--- src/rtl/tff_pkg.sv ---
// Shared constants for the toggle-latch / T-flip-flop counter stages.
// Default WIDTH/MODULUS live here so upstream and downstream stages agree.
package tff_pkg;

  localparam logic DIR_UP   = 1'b1;
  localparam logic DIR_DOWN = 1'b0;

  localparam int unsigned DEFAULT_WIDTH   = 4;
  localparam int unsigned DEFAULT_MODULUS = 10;

  typedef enum logic [1:0] {
    OP_HOLD,
    OP_LOAD,
    OP_COUNT,
    OP_RECOVER
  } cnt_op_e;

  function automatic int unsigned clog2(input int unsigned value);
    int unsigned result = 0;
    int unsigned rem    = (value > 0) ? value - 1 : 0;
    while (rem != 0) begin
      result++;
      rem = rem >> 1;
    end
    return result;
  endfunction

endpackage

--- src/rtl/tff_mod_counter_t_ff.sv ---
// Edge-triggered T flip-flop with asynchronous active-low clear.
module t_ff (
  input  logic clk,
  input  logic rst_n,
  input  logic t,
  output logic q,
  output logic q_bar
);

  always_ff @(posedge clk or negedge rst_n) begin
    if (!rst_n) begin
      q <= 1'b0;
    end else if (t) begin
      q <= ~q;
    end
  end

  assign q_bar = ~q;

endmodule

--- src/rtl/tff_mod_counter.sv ---
// Modulo-N up/down counter built from T flip-flops, with cascade tc and wrap pulse.
// Define TFF_CNT_SATURATE_EN to saturate at the bounds instead of wrapping.
module tff_mod_counter
  import tff_pkg::*;
#(
  parameter int unsigned WIDTH   = DEFAULT_WIDTH,
  parameter int unsigned MODULUS = DEFAULT_MODULUS
) (
  input  logic             clk,
  input  logic             rst_n,
  input  logic             en,
  input  logic             up,
  input  logic             load,
  input  logic [WIDTH-1:0] d,
  output logic [WIDTH-1:0] q,
  output logic             tc,
  output logic             wrap
);

  if (WIDTH < 2 || WIDTH > 16) begin : g_bad_width
    $error("tff_mod_counter: WIDTH must be in 2..16");
  end
  if (MODULUS < 2 || clog2(MODULUS) > WIDTH) begin : g_bad_modulus
    $error("tff_mod_counter: MODULUS must be in 2..2**WIDTH");
  end

  localparam logic [WIDTH-1:0] MAX_VAL = WIDTH'(MODULUS - 1);
  localparam logic [WIDTH:0]   MOD_EXT = (WIDTH + 1)'(MODULUS);

  logic [WIDTH-1:0] q_next;
  logic [WIDTH-1:0] q_bar;
  logic [WIDTH-1:0] t;
  logic             wrap_next;
  logic             at_max;
  logic             at_zero;
  logic             at_bound;
  logic             in_range;
  cnt_op_e          op;

  assign at_max   = (q == MAX_VAL);
  assign at_zero  = &q_bar;
  assign at_bound = (up == DIR_UP) ? at_max : at_zero;
  assign in_range = ({1'b0, q} < MOD_EXT);

  assign tc = rst_n & en & at_bound;

  always_comb begin
    op = OP_HOLD;
    if (load) begin
      op = OP_LOAD;
    end else if (en) begin
      op = in_range ? OP_COUNT : OP_RECOVER;
    end
  end

  always_comb begin
    q_next    = q;
    wrap_next = 1'b0;
    case (op)
      OP_LOAD: begin
        q_next = ({1'b0, d} >= MOD_EXT) ? MAX_VAL : d;
      end
      OP_COUNT: begin
        if (at_bound) begin
`ifdef TFF_CNT_SATURATE_EN
          q_next = q;
`else
          q_next    = (up == DIR_UP) ? '0 : MAX_VAL;
          wrap_next = 1'b1;
`endif
        end else begin
          q_next = (up == DIR_UP) ? q + WIDTH'(1) : q - WIDTH'(1);
        end
      end
      OP_RECOVER: begin
        q_next = '0;
      end
      default: begin
        q_next = q;
      end
    endcase
  end

  // State lives only in the T flip-flops: each bit toggles where q and q_next differ.
  assign t = q ^ q_next;

  for (genvar i = 0; i < WIDTH; i++) begin : g_bit
    t_ff u_bit (
      .clk   (clk),
      .rst_n (rst_n),
      .t     (t[i]),
      .q     (q[i]),
      .q_bar (q_bar[i])
    );
  end

  always_ff @(posedge clk or negedge rst_n) begin
    if (!rst_n) begin
      wrap <= 1'b0;
    end else begin
      wrap <= wrap_next;
    end
  end

endmodule

--- config.mk ---
export PLATFORM = ihp-sg13g2
export DESIGN_NAME = tff_mod_counter
export DESIGN_NICKNAME = d
export VERILOG_FILES = /design/src/rtl/tff_pkg.sv /design/src/rtl/tff_mod_counter_t_ff.sv /design/src/rtl/tff_mod_counter.sv
export SDC_FILE = /design/constraint.sdc
export NUM_CORES = 1
export LEC_CHECK = 0
export ABC_AREA = 1
export BUFFER_PORTS_ARGS = -buffer_cell sg13g2_buf_2
export CAP_MARGIN = 20
export CORE_AREA = 18 18 81 84
export DETAILED_ROUTE_END_ITERATION = 16
export DIE_AREA = 0 0 99 102
export SYNTH_ARGS = -nofsm -noshare
export SYNTH_HDL_FRONTEND = slang
export SYNTH_SLANG_ARGS = --single-unit
--- constraint.sdc ---
create_clock -name clk -period 2.2 [get_ports clk]
set_clock_uncertainty 0.2 [all_clocks]
set_input_delay 0.33 -clock clk [delete_from_list [all_inputs] [get_ports clk]]
set_output_delay 0.33 -clock clk [all_outputs]
set_load 0.01 [all_outputs]
Yosys cells after proc, flatten, opt, wreduce, memory -nomap -nowiden

Index checks and enable logic that the tools add are counted.

Reductions and logical operators: 1
Equal/unequal tests: 4
Multiplexer cells: 11
Order comparisons: 2
Bitwise operators: 7
$add $sub $neg: 2

Operators by type and width:

| operator            | count |
|---|---|
| $mux 4              | 4 |
| $pmux 4 s3          | 1 |
| $add 4x1->4 const B | 1 |
| $eq 2x2->1 const B  | 2 |
| $eq 4x4->1 const B  | 1 |
| $ge 4x4->1 const B  | 1 |
| $lt 4x4->1 const B  | 1 |
| $mux 1              | 4 |
| $mux 2              | 2 |
| $not 1->1           | 4 |
| $reduce_and 4->1    | 1 |
| $sub 4x1->4 const B | 1 |
| $xor 4x4->4         | 1 |
| $and 1x1->1         | 2 |
| $eq 2x1->1 const B  | 1 |

Input port bits: 9
Output and inout bits: 6
Bits in registers: 5
Word-level logic and storage cells: 32

Depth between registers and ports, before layout

Gate-level depths: netlist of the first run.

Depth in word-level cells: 7
Depth in mapped cells: 10

Hierarchy

Synthesis of the first run repeated with hierarchy kept, for this count alone.

Cell total of the unflattened synthesis: 77
Area, all modules: 858.2 µm²

By module, submodules not included:

| module          | sequential area each (µm²) | cells an instance | area each (µm²) | times used |
|---|---|---|---|---|
| tff_mod_counter | 49.0                       | 65                | 582.4           | 1 |
| t_ff            | 49.0                       | 3                 | 68.9            | 4 |

Least setup slack after synthesis of the first run

OpenSTA, ideal clock, no wires.

Kind: input port to output port
Start point: input up
End point: output tc
Data required time: 1.670 ns
Path buffers: 0
Arrival: 0.680 ns
Stages: 4
Path slack: 0.990 ns
Path through: nor2_2 -> nand3_1 -> nand2_2 -> and3_1

Word-level cells in the longest chain between the ends: 2

RTL lines:

| element         | RTL line              | source |
|---|---|---|
| start, declared | tff_mod_counter.sv:12 | `input logic up,` |
| $mux 1          | tff_mod_counter.sv:42 | `assign at_bound = (up == DIR_UP) ? at_max : at_zero;` |
| $and 1x1->1     | tff_mod_counter.sv:45 | `assign tc = rst_n & en & at_bound;` |
| end, declared   | tff_mod_counter.sv:16 | `output logic tc,` |

Every way passes these cells.

Final worst setup path of the first run

Ends and elaborated chain as after synthesis.

==> results.toml, run 1 <==
[run_status]
status = "complete, no violations"

[clock_tree]
holdBufCountCts = 0
tritoncts = "built"
cts_setup_buffers = 0
clk_latency_ps = 130
cts_max_path_buffers = 2
cts_resized = 0
numCtsBuffers = 3
clk_pin_slew_ps = 30
cts.sinks = 5
cts_max_level = 1
root_buffer = "buf_2"

[placement]
finalWeightedCongestion = 0.472
port_buffers = 14
dp_hpwl_mm = 1.30

[synth]
synth_area_per_cell_um2 = 12.0
ys_ff_latch = 5
synth-seq-area-share_pct = 34.1
synthDistinctLibCells = 17
syn_inst = 60
synth_area_um2 = 719
syn_nets = 69
yosysWarnings = 1

[run]
cap_violations = 0

[critical_path]
cp_max_fo = 5
slowest_delay_ps = 130
cp-start-kind = "input pin"
end_kind = "output pin"
r2r_start = "g_bit[2].u_bit.q$_DFFE_PN0P_"
crit_top_cell = "buf_2"
ff2ff_setup_slack_ps = 1080
reg2regPathDepth = 5
r2r_end = "g_bit[2].u_bit.q$_DFFE_PN0P_"
crit_type = "input pin to output pin"
slowest_stage = "nand3_1"
crit_chain = "buf_2 -> nor2_2 -> nand3_1 -> nand2_2 -> and3_1 -> buf_2"
cp.arrival_ps = 880
required_ps = 1670

[route]
dr.first_iter.drc_count = 14
routed_via_density = 5.35
wire_per_inst_um = 20.3
vias = 396
ant_nets = 0
dr.pass1.iters = 4
drt_wl_total_mm = 1.50
drc = 0

[global_route]
use_metal4_pct = 0
first_global_vias = 407
metal3_usage_pct = 3.12
grt_pass1_wl_mm = 2.46
antenna_found_initial = 0
grt_use_total_pct = 2.26
grt_util_metal2_pct = 6.25
gr-total-overflow = 0
top_usage_layer = "Metal2"
grt_max_degree = 7

[finish]
nets = 84
area_growth_pct = 18.2
diodes = 0
drive_above_1_share_pct = 35.1
fin_util_pct = 21.2

[sta]
drv_fanout = 0
min_period_ps = 1410
slew_viol_final = 0
tightest_slew_ps = 183
setup_viol = 0
rsz0062_at_grt = "false"
max_slew_margin_pct = 92.7
hold_viol = 0
period_share_pct = 64.2
fmax_mhz = 708
setup_tns_ps = 0

[die]
chipWidth_um = 99
ios = 15
die_area_um2 = 10100
rows = 17
die_height_um = 102
initial_utilization_pct = 17.9
n_tap_cell = 0
core_um2 = 4010

[power_and_ir_drop]
cell_internal_pwr_w = 0.000195
leakage_nw = 200
powerDensity_nw_per_um2 = 314
p_switching_w = 0.0000710
ir_drop_uv = 541
seqPwrFrac_pct = 55.7
clockPowerShare_pct = 18.1
switching_share_pct = 26.6
combPwrFrac_pct = 26.2

[hold_path]
whs_endpoint = "g_bit[1].u_bit.q$_DFFE_PN0P_"
min_path_type = "flop to flop"
hold_path_depth = 2
hp-start = "g_bit[1].u_bit.q$_DFFE_PN0P_"
==> cells in the mapped netlist <==
cell / instances / area share, %
inv_1: 10 / 7.6
nand2_1: 8 / 8.1
dfrbpq_1: 5 / 34
nand3_1: 5 / 6.3
nor2_1: 5 / 5.1
o21ai_1: 5 / 6.3
a22oi_1: 4 / 6.0
buf_1: 4 / 4.0
nor2_2: 4 / 6.1
nand2_2: 3 / 4.5
a21oi_2: 1 / 2.0
and3_1: 1 / 1.8
inv_4: 1 / 1.5
nand2b_1: 1 / 1.3
nor2b_1: 1 / 1.3
xnor2_1: 1 / 2.0
xor2_1: 1 / 2.0
==> worst max-delay path, delay by kind of cell <==
kind	cells	cell delay (ps)
buffers and inverters	2	170
and+or+nand+nor	4	390
==> worst max-delay path by stage <==
stage                                 start  to  slack (ps)  cells past startpoint
2_1_floorplan                            up  tc         990                      4
3_3_place_gp                             up  tc         790                      6
3_5_place_dp                             up  tc         790                      7
4_1_cts                                  up  tc         790                      7
5_1_grt        g_bit[3].u_bit.q$_DFFE_PN0P_  tc         730                      6
6_report                                 up  tc         790                      6
==> metrics by stage <==
| stage | area [µm²] | power, W | std cells | setup WS, ps | hold slack (ps) |
|---|---|---|---|---|---|
| after global routing | 849 | 0.000285 | 74 | 731 | 202 |
| after detailed placement | 816 | 0.000221 | 70 | 788 | 160 |
| final | 849 | 0.000267 | 74 | 787 | 169 |
| after global placement | 816 | 0.000219 | 70 | 792 | 165 |
| after floorplan | 719 | 0.000196 | 60 | 990 | 121 |
| after CTS | 849 | 0.000269 | 74 | 787 | 171 |
==> power by group through the flow <==
stage | clock (W) | combinational [W] | sequential, W
4_1_cts | 0.0000495 | 0.0000706 | 0.000149
5_1_grt | 0.0000549 | 0.0000797 | 0.000150
3_5_place_dp | 0 | 0.0000704 | 0.000150
2_1_floorplan | 0 | 0.0000500 | 0.000146
3_3_place_gp | 0 | 0.0000691 | 0.000150
6_report | 0.0000483 | 0.0000698 | 0.000149
==> logic make-up (layout without fill, tap and decap cells) <==
| logic type | count (synthesis) | after routing | share of synthesized area, % |
|---|---|---|---|
| AOI/OAI and AO/OA | 10 | 10 | 14.4 |
| and+or+nand+nor | 28 | 28 | 34.4 |
| DFF | 5 | 5 | 34.1 |
| buffers and inverters | 15 | 29 | 13.1 |
| xor gates and xnor gates | 2 | 2 | 4.04 |
==> cell type report <==
cell class | instances | area (µm²)
repair buffers | 14 | 127
clock buffers | 3 | 27.2
clock inverters | 1 | 5.44
fillers | 297 | 3160
multi-input cells | 40 | 379
inverters | 11 | 65.3
flip-flops and latches | 5 | 245
==> sequential cells by signal, indices dropped and copies added, names as in the netlist <==
signal	count
g_bit.u_bit.q	4
wrap	1
==> metal layers <==
layer | wire length (µm) | up-vias
Metal4 | 15 | 0
Metal2 | 867 | 173
Metal3 | 617 | 4
Metal5 | 0 | -
Metal1 | - | 219
==> cell usage in the layout, fill, tap and decap left out, drive strengths merged <==
master / synthesis / routed
buf: 4 / 17
inv: 11 / 12
nand2: 11 / 11
nor2: 9 / 9
nand3: 5 / 5
o21ai: 5 / 5
dfrbpq: 5 / 5
a22oi: 4 / 4
and3: 1 / 1
nor2b: 1 / 1
xnor2: 1 / 1
a21oi: 1 / 1
xor2: 1 / 1
nand2b: 1 / 1
Note: power is estimated with default switching activity, not from simulation.
==> run 2: changes to the inputs <==
==> constraint.sdc (replaced) <==
create_clock -name clk -period 1.15 [get_ports clk]
set_clock_uncertainty 0.2 [all_clocks]
set_input_delay 0.1725 -clock clk [delete_from_list [all_inputs] [get_ports clk]]
set_output_delay 0.1725 -clock clk [all_outputs]
set_load 0.01 [all_outputs]
==> run 2 against run 1 <==
  * Sequential power up 88%
  * The run now ends with negative setup slack unresolved
  * Critical path depth unchanged
  * Register-to-register slack worse by 1000 ps
  * Highest routed layer unchanged
  * Total power up 110%
  * Non-clock buffer count up 11
  * Worst setup slack worse by 800 ps
  * Flip-flop and latch count unchanged
  * Die area unchanged
  * Cell count up 15%
  * Combinational power rose to 2.6 times the previous value
==> results.toml, run 2 (same netlist as run 1, synthesis figures left out) <==
[clock_tree]
clk_pin_slew_ps = 40
clk_latency_ps = 140
numCtsBuffers = 3
cts_max_level = 1
cts.sinks = 5
cts_max_path_buffers = 2
root_buffer = "buf_2"
tritoncts = "built"
holdBufCountCts = 0

[placement]
placed_area_um2 = 838
pre_cts_ws_ps = 50.4
dp_cells = 73
dp_hpwl_mm = 1.36
finalWeightedCongestion = 0.468
port_buffers = 14

[route]
dr.pass1.iters = 4
vias = 432
drc = 0
routed_via_density = 5.08
dr_wl_metal4_um = 3
wl_metal3_um = 746
dr.first_iter.drc_count = 45
wire_per_inst_um = 21.4
wl_metal2_mm = 1.07
ant_nets = 0
drt_wl_total_mm = 1.82

[critical_path]
cp.arrival_ps = 790
cp-start-kind = "flop"
cp_top_family = "simple AND/OR/NAND/NOR gates"
crit_chain = "nand2_1 -> inv_1 -> nand3_1 -> nand2_2 -> and3_1 -> buf_2"
r2r_start = "g_bit[3].u_bit.q$_DFFE_PN0P_"
critPathLaunch = "g_bit[3].u_bit.q$_DFFE_PN0P_"
cp_max_fo = 3
critPathBufInv = 2
required_ps = 780
end_kind = "output pin"
crit_type = "flop to output pin"
slowest_delay_ps = 210
slowest_stage = "dfrbpq_2"

[die]
die_height_um = 102
rows = 17
core_um2 = 4010
chipWidth_um = 99
ios = 15
n_tap_cell = 0
die_area_um2 = 10100
initial_utilization_pct = 17.9

[sta]
setup_viol = 1
min_period_ps = 1160
rsz0062_at_grt = "true"
max_slew_margin_pct = 94.6
hold_viol = 0
tightest_slew_ps = 136
period_share_pct = 101
hold_ws_ps = 47.5
slew_viol_final = 0
drv_fanout = 0
setup_slack_ps = -9.82
fmax_mhz = 862

[global_route]
first_global_vias = 418
grt_max_degree = 7
antenna_found_initial = 0
grt_use_total_pct = 2.58
gr-total-overflow = 0
grt_pass1_wl_mm = 2.66

[run]
cap_violations = 0

[finish]
biggestRegsByFlops = "g_bit.u_bit.q: 4 flops, wrap: 1 flops"
drive_above_1_share_pct = 37.6
area_growth_pct = 33.6
instances_no_fill = 85
mostFrequentLayoutCell = "buf_2"
nets = 95
fin_area_um2 = 960
mostFrequentLayoutCells = "buf_2 (17), inv_1 (11), buf_1 (9), nand2_1 (8)"
fin_util_pct = 23.9
diodes = 0
top_register = "g_bit.u_bit.q"
largest_reg_flops = 4

[hold_path]
min_path_type = "input pin to asynchronous set/reset pin"

[power_and_ir_drop]
powerDensity_nw_per_um2 = 583
ir_drop_uv = 1140
leakage_nw = 192

[run_status]
failed_checks = "negative setup slack"
status = "complete, but fails checks"
-- run 2: cell types whose count changed in the layout (fill, tap and decap cells not counted) --
cell,previous run,this run
buf_1,0,9
dfrbpq_1,5,1
dfrbpq_2,0,4
buf_4,0,1
buf_8,0,1
-- run 2: per-stage QoR --
stage	power, W	setup TNS [ps]
after floorplan	0.000375	0
after global placement	0.000425	0
after detailed placement	0.000428	0
after CTS	0.000545	0
after global routing	0.000593	-173
final	0.000560	-9.82
-- run 2: area by class of cell --
| class | count | area, µm² |
|---|---|---|
| multi-input cells | 40 | 379 |
| inverters | 11 | 65.3 |
| fillers | 305 | 3050 |
| flip-flops and latches | 5 | 252 |
| clock inverters | 1 | 5.44 |
| repair buffers | 25 | 230 |
| clock buffers | 3 | 27.2 |
-- run 2: where the power goes --
part           switching [W]   total, W  internal (W)
Clock              0.0000444  0.0000983     0.0000537
Combinational      0.0000974   0.000181     0.0000838
Sequential         0.0000137   0.000280      0.000267
-- run 2: metal layers --
metal   part of all wire, %  vias up  GRT usage [%]
Metal5                    0        -              0
Metal4                 0.16        0              0
Metal3                   41        2           3.57
Metal2                   59      189           7.10
Metal1                    -      241              -
-- run 2: repair_timing --
action | CTS | global route
endpoints found under the setup margin | 1 | 6
gates resized for setup | 4 | 3
cloned | 0 | 0
pin swaps | 2 | 7
setup buffers | 6 | 2
-- run 2: path summary, 6_finish.rpt --
path | to | slack [ps] | depth (start not counted)
hold reg to reg | g_bit[2].u_bit.q$_DFFE_PN0P_ | 200 | 3
setup reg to reg | g_bit[3].u_bit.q$_DFFE_PN0P_ | 40 | 10
hold / removal | g_bit[3].u_bit.q$_DFFE_PN0P_ | 50 | 1
max in group asynchronous | wrap$_DFF_PN0_ | 680 | 1
min in group clk | g_bit[0].u_bit.q$_DFFE_PN0P_ | 60 | 3
setup / recovery | tc | -10 | 6
==> run 3: changes to the inputs <==
--- a/config.mk
+++ b/config.mk
@@ -5,7 +5,7 @@
 export SDC_FILE = /design/constraint.sdc
 export NUM_CORES = 1
 export LEC_CHECK = 0
-export ABC_AREA = 1
+export ABC_AREA = 0
 export BUFFER_PORTS_ARGS = -buffer_cell sg13g2_buf_2
 export CAP_MARGIN = 20
 export CORE_AREA = 18 18 81 84
==> run 3 against run 2 <==
  * The run now ends clean
  * Worst setup slack better by 25 ps
  * Flip-flop and latch count unchanged
  * Total power down 4.6%
  * Core utilization down 0.81 points
  * Critical path type unchanged
  * Clock-buffer cell count unchanged
  * Synthesized area up 2.3%
  * Global-route usage down 0.15 points
  * Clock power down 4.5%
  * Worst hold slack better by 3.7 ps
  * Design area down 3.4%
  * Cell count down 11%
==> results.toml, run 3 <==
[run_status]
status = "complete, no violations"

[placement]
dp_cells = 68
port_buffers = 14
finalWeightedCongestion = 0.524
dp_hpwl_mm = 1.24

[global_route]
first_global_vias = 444
grt_max_degree = 7
grt_use_total_pct = 2.43
grt_pass1_wl_mm = 2.65
gr-total-overflow = 0
antenna_found_initial = 0

[clock_tree]
numCtsBuffers = 3
cts_max_level = 1
clk_latency_ps = 140
tritoncts = "built"
cts.sinks = 5
cts_max_path_buffers = 2
holdBufCountCts = 0
clk_pin_slew_ps = 30
root_buffer = "buf_2"

[critical_path]
crit_type = "flop to output pin"
reg2regPathDepth = 6
cp_top_family = "simple AND/OR/NAND/NOR gates"
slowest_stage = "dfrbpq_2"
r2r_end = "g_bit[3].u_bit.q$_DFFE_PN0P_"
critPathBufInv = 1
ff2ff_setup_slack_ps = 40
cp_max_fo = 4
crit_chain = "or3_1 -> a21oi_2 -> and3_1 -> buf_2"
critPathLaunch = "g_bit[3].u_bit.q$_DFFE_PN0P_"
end_kind = "output pin"
slowest_delay_ps = 200
crit_cells = 4
cp-start-kind = "flop"
endpoint = "tc"
cp.arrival_ps = 760
required_ps = 780
r2r_start = "g_bit[0].u_bit.q$_DFFE_PN0P_"

[synth]
yosys.area.top_type = "dfrbpq_1"
ys.flop_type = "dfrbpq_1"
ys_ff_latch = 5
yosysWarnings = 1
post-synth-top-count-cell = "o21ai_1"
syn_inst = 53
synth_common_cells = "o21ai_1 (8), dfrbpq_1 (5), buf_1 (4), nand2_1 (4)"
synth_area_per_cell_um2 = 13.9
syn_nets = 62
synthDistinctLibCells = 23
synth_area_um2 = 735
synthTopCellsByArea = "dfrbpq_1 (33%), o21ai_1 (9.9%), xnor2_1 (5.9%), a22oi_1 (4.4%), buf_1 (4.0%)"
synth-seq-area-share_pct = 33.3
yosys.area.top_type_share_pct = 33.3

[route]
drc = 0
dr.pass1.iters = 3
dr.first_iter.drc_count = 31
drt_wl_total_mm = 1.63
routed_via_density = 5.51
ant_nets = 0
wire_per_inst_um = 21.5
vias = 419

[finish]
largest_reg_flops = 4
drive_above_1_share_pct = 36.8
area_growth_pct = 26.2
diodes = 0
mostFrequentLayoutCells = "buf_2 (20), buf_1 (9), o21ai_1 (8), nand2_1 (4)"
top_register = "g_bit.u_bit.q"
nets = 86
biggestRegsByFlops = "g_bit.u_bit.q: 4 flops, wrap: 1 flops"
mostFrequentLayoutCell = "buf_2"
fin_util_pct = 23.1
instances_no_fill = 76

[power_and_ir_drop]
ir_drop_uv = 1510
powerDensity_nw_per_um2 = 576
leakage_nw = 193
p_total_w = 0.000534

[sta]
max_slew_margin_pct = 93.7
hold_ws_ps = 51.2
period_share_pct = 98.6
hold_viol = 0
setup_viol = 0
slew_viol_final = 0
tightest_slew_ps = 158
setup_tns_ps = 0
min_period_ps = 1130
fmax_mhz = 882
rsz0062_at_grt = "true"
drv_fanout = 0

[die]
die_area_um2 = 10100
initial_utilization_pct = 18.3
ios = 15
n_tap_cell = 0
chipWidth_um = 99
rows = 17
die_height_um = 102
core_um2 = 4010

[run]
cap_violations = 0

[hold_path]
min_path_type = "input pin to asynchronous set/reset pin"
run 3: kinds of logic (layout without fill, tap and decap cells):
| group | after synthesis | count (layout) | share of synthesized area (%) |
|---|---|---|---|
| buffers and inverters | 8 | 31 | 11.1 |
| flip-flops | 5 | 5 | 33.3 |
| AND/OR/NAND/NOR | 21 | 21 | 27.4 |
| AO/OA/AOI/OAI | 16 | 16 | 22.2 |
| XOR/XNOR | 3 | 3 | 5.93 |
run 3: repair_timing:
action | 4_1_cts | 5_1_grt
pin swaps | 2 | 1
gates resized for setup | 4 | 2
setup endpoints to repair | 1 | 3
setup buffers | 5 | 0
run 3: power by group:
part	internal [W]	switching [W]
clock	0.0000536	0.0000401
combinational	0.0000815	0.0000830
sequential	0.000264	0.0000118
total	0.000399	0.000135
run 3: layout make-up:
cell class,count,area [µm²]
multi-input combinational,40,419
inverter,1,5.44
fill,302,3080
clock buffer,3,27.2
timing repair buffer,26,220
sequential,5,250
clock inverter,1,5.44
run 3: metal layers:
layer	global-route usage, %	wire length, µm	part of all wire, %
Metal2	6.86	988	61
Metal3	3.23	645	39
Metal4	0	0	0
Metal5	0	0	0
run 3: stage by stage:
stage               setup WS (ps)  cell area, µm²
CTS                          11.1             927
finish                       15.6             927
detailed placement           38.0             846
global route                -43.8             927
floorplan                     129             735
global placement             54.7             846
run 3: worst min-delay path by stage:
stage | from | end | slack [ps] | cells after the start
final | rst_n | g_bit[0].u_bit.q$_DFFE_PN0P_ | 50 | 1
after global routing | rst_n | g_bit[1].u_bit.q$_DFFE_PN0P_ | 40 | 1
after global placement | g_bit[2].u_bit.q$_DFFE_PN0P_ | g_bit[2].u_bit.q$_DFFE_PN0P_ | 170 | 2
after floorplan | rst_n | g_bit[0].u_bit.q$_DFFE_PN0P_ | 70 | 0
after detailed placement | g_bit[2].u_bit.q$_DFFE_PN0P_ | g_bit[2].u_bit.q$_DFFE_PN0P_ | 170 | 2
after CTS | rst_n | g_bit[0].u_bit.q$_DFFE_PN0P_ | 50 | 1
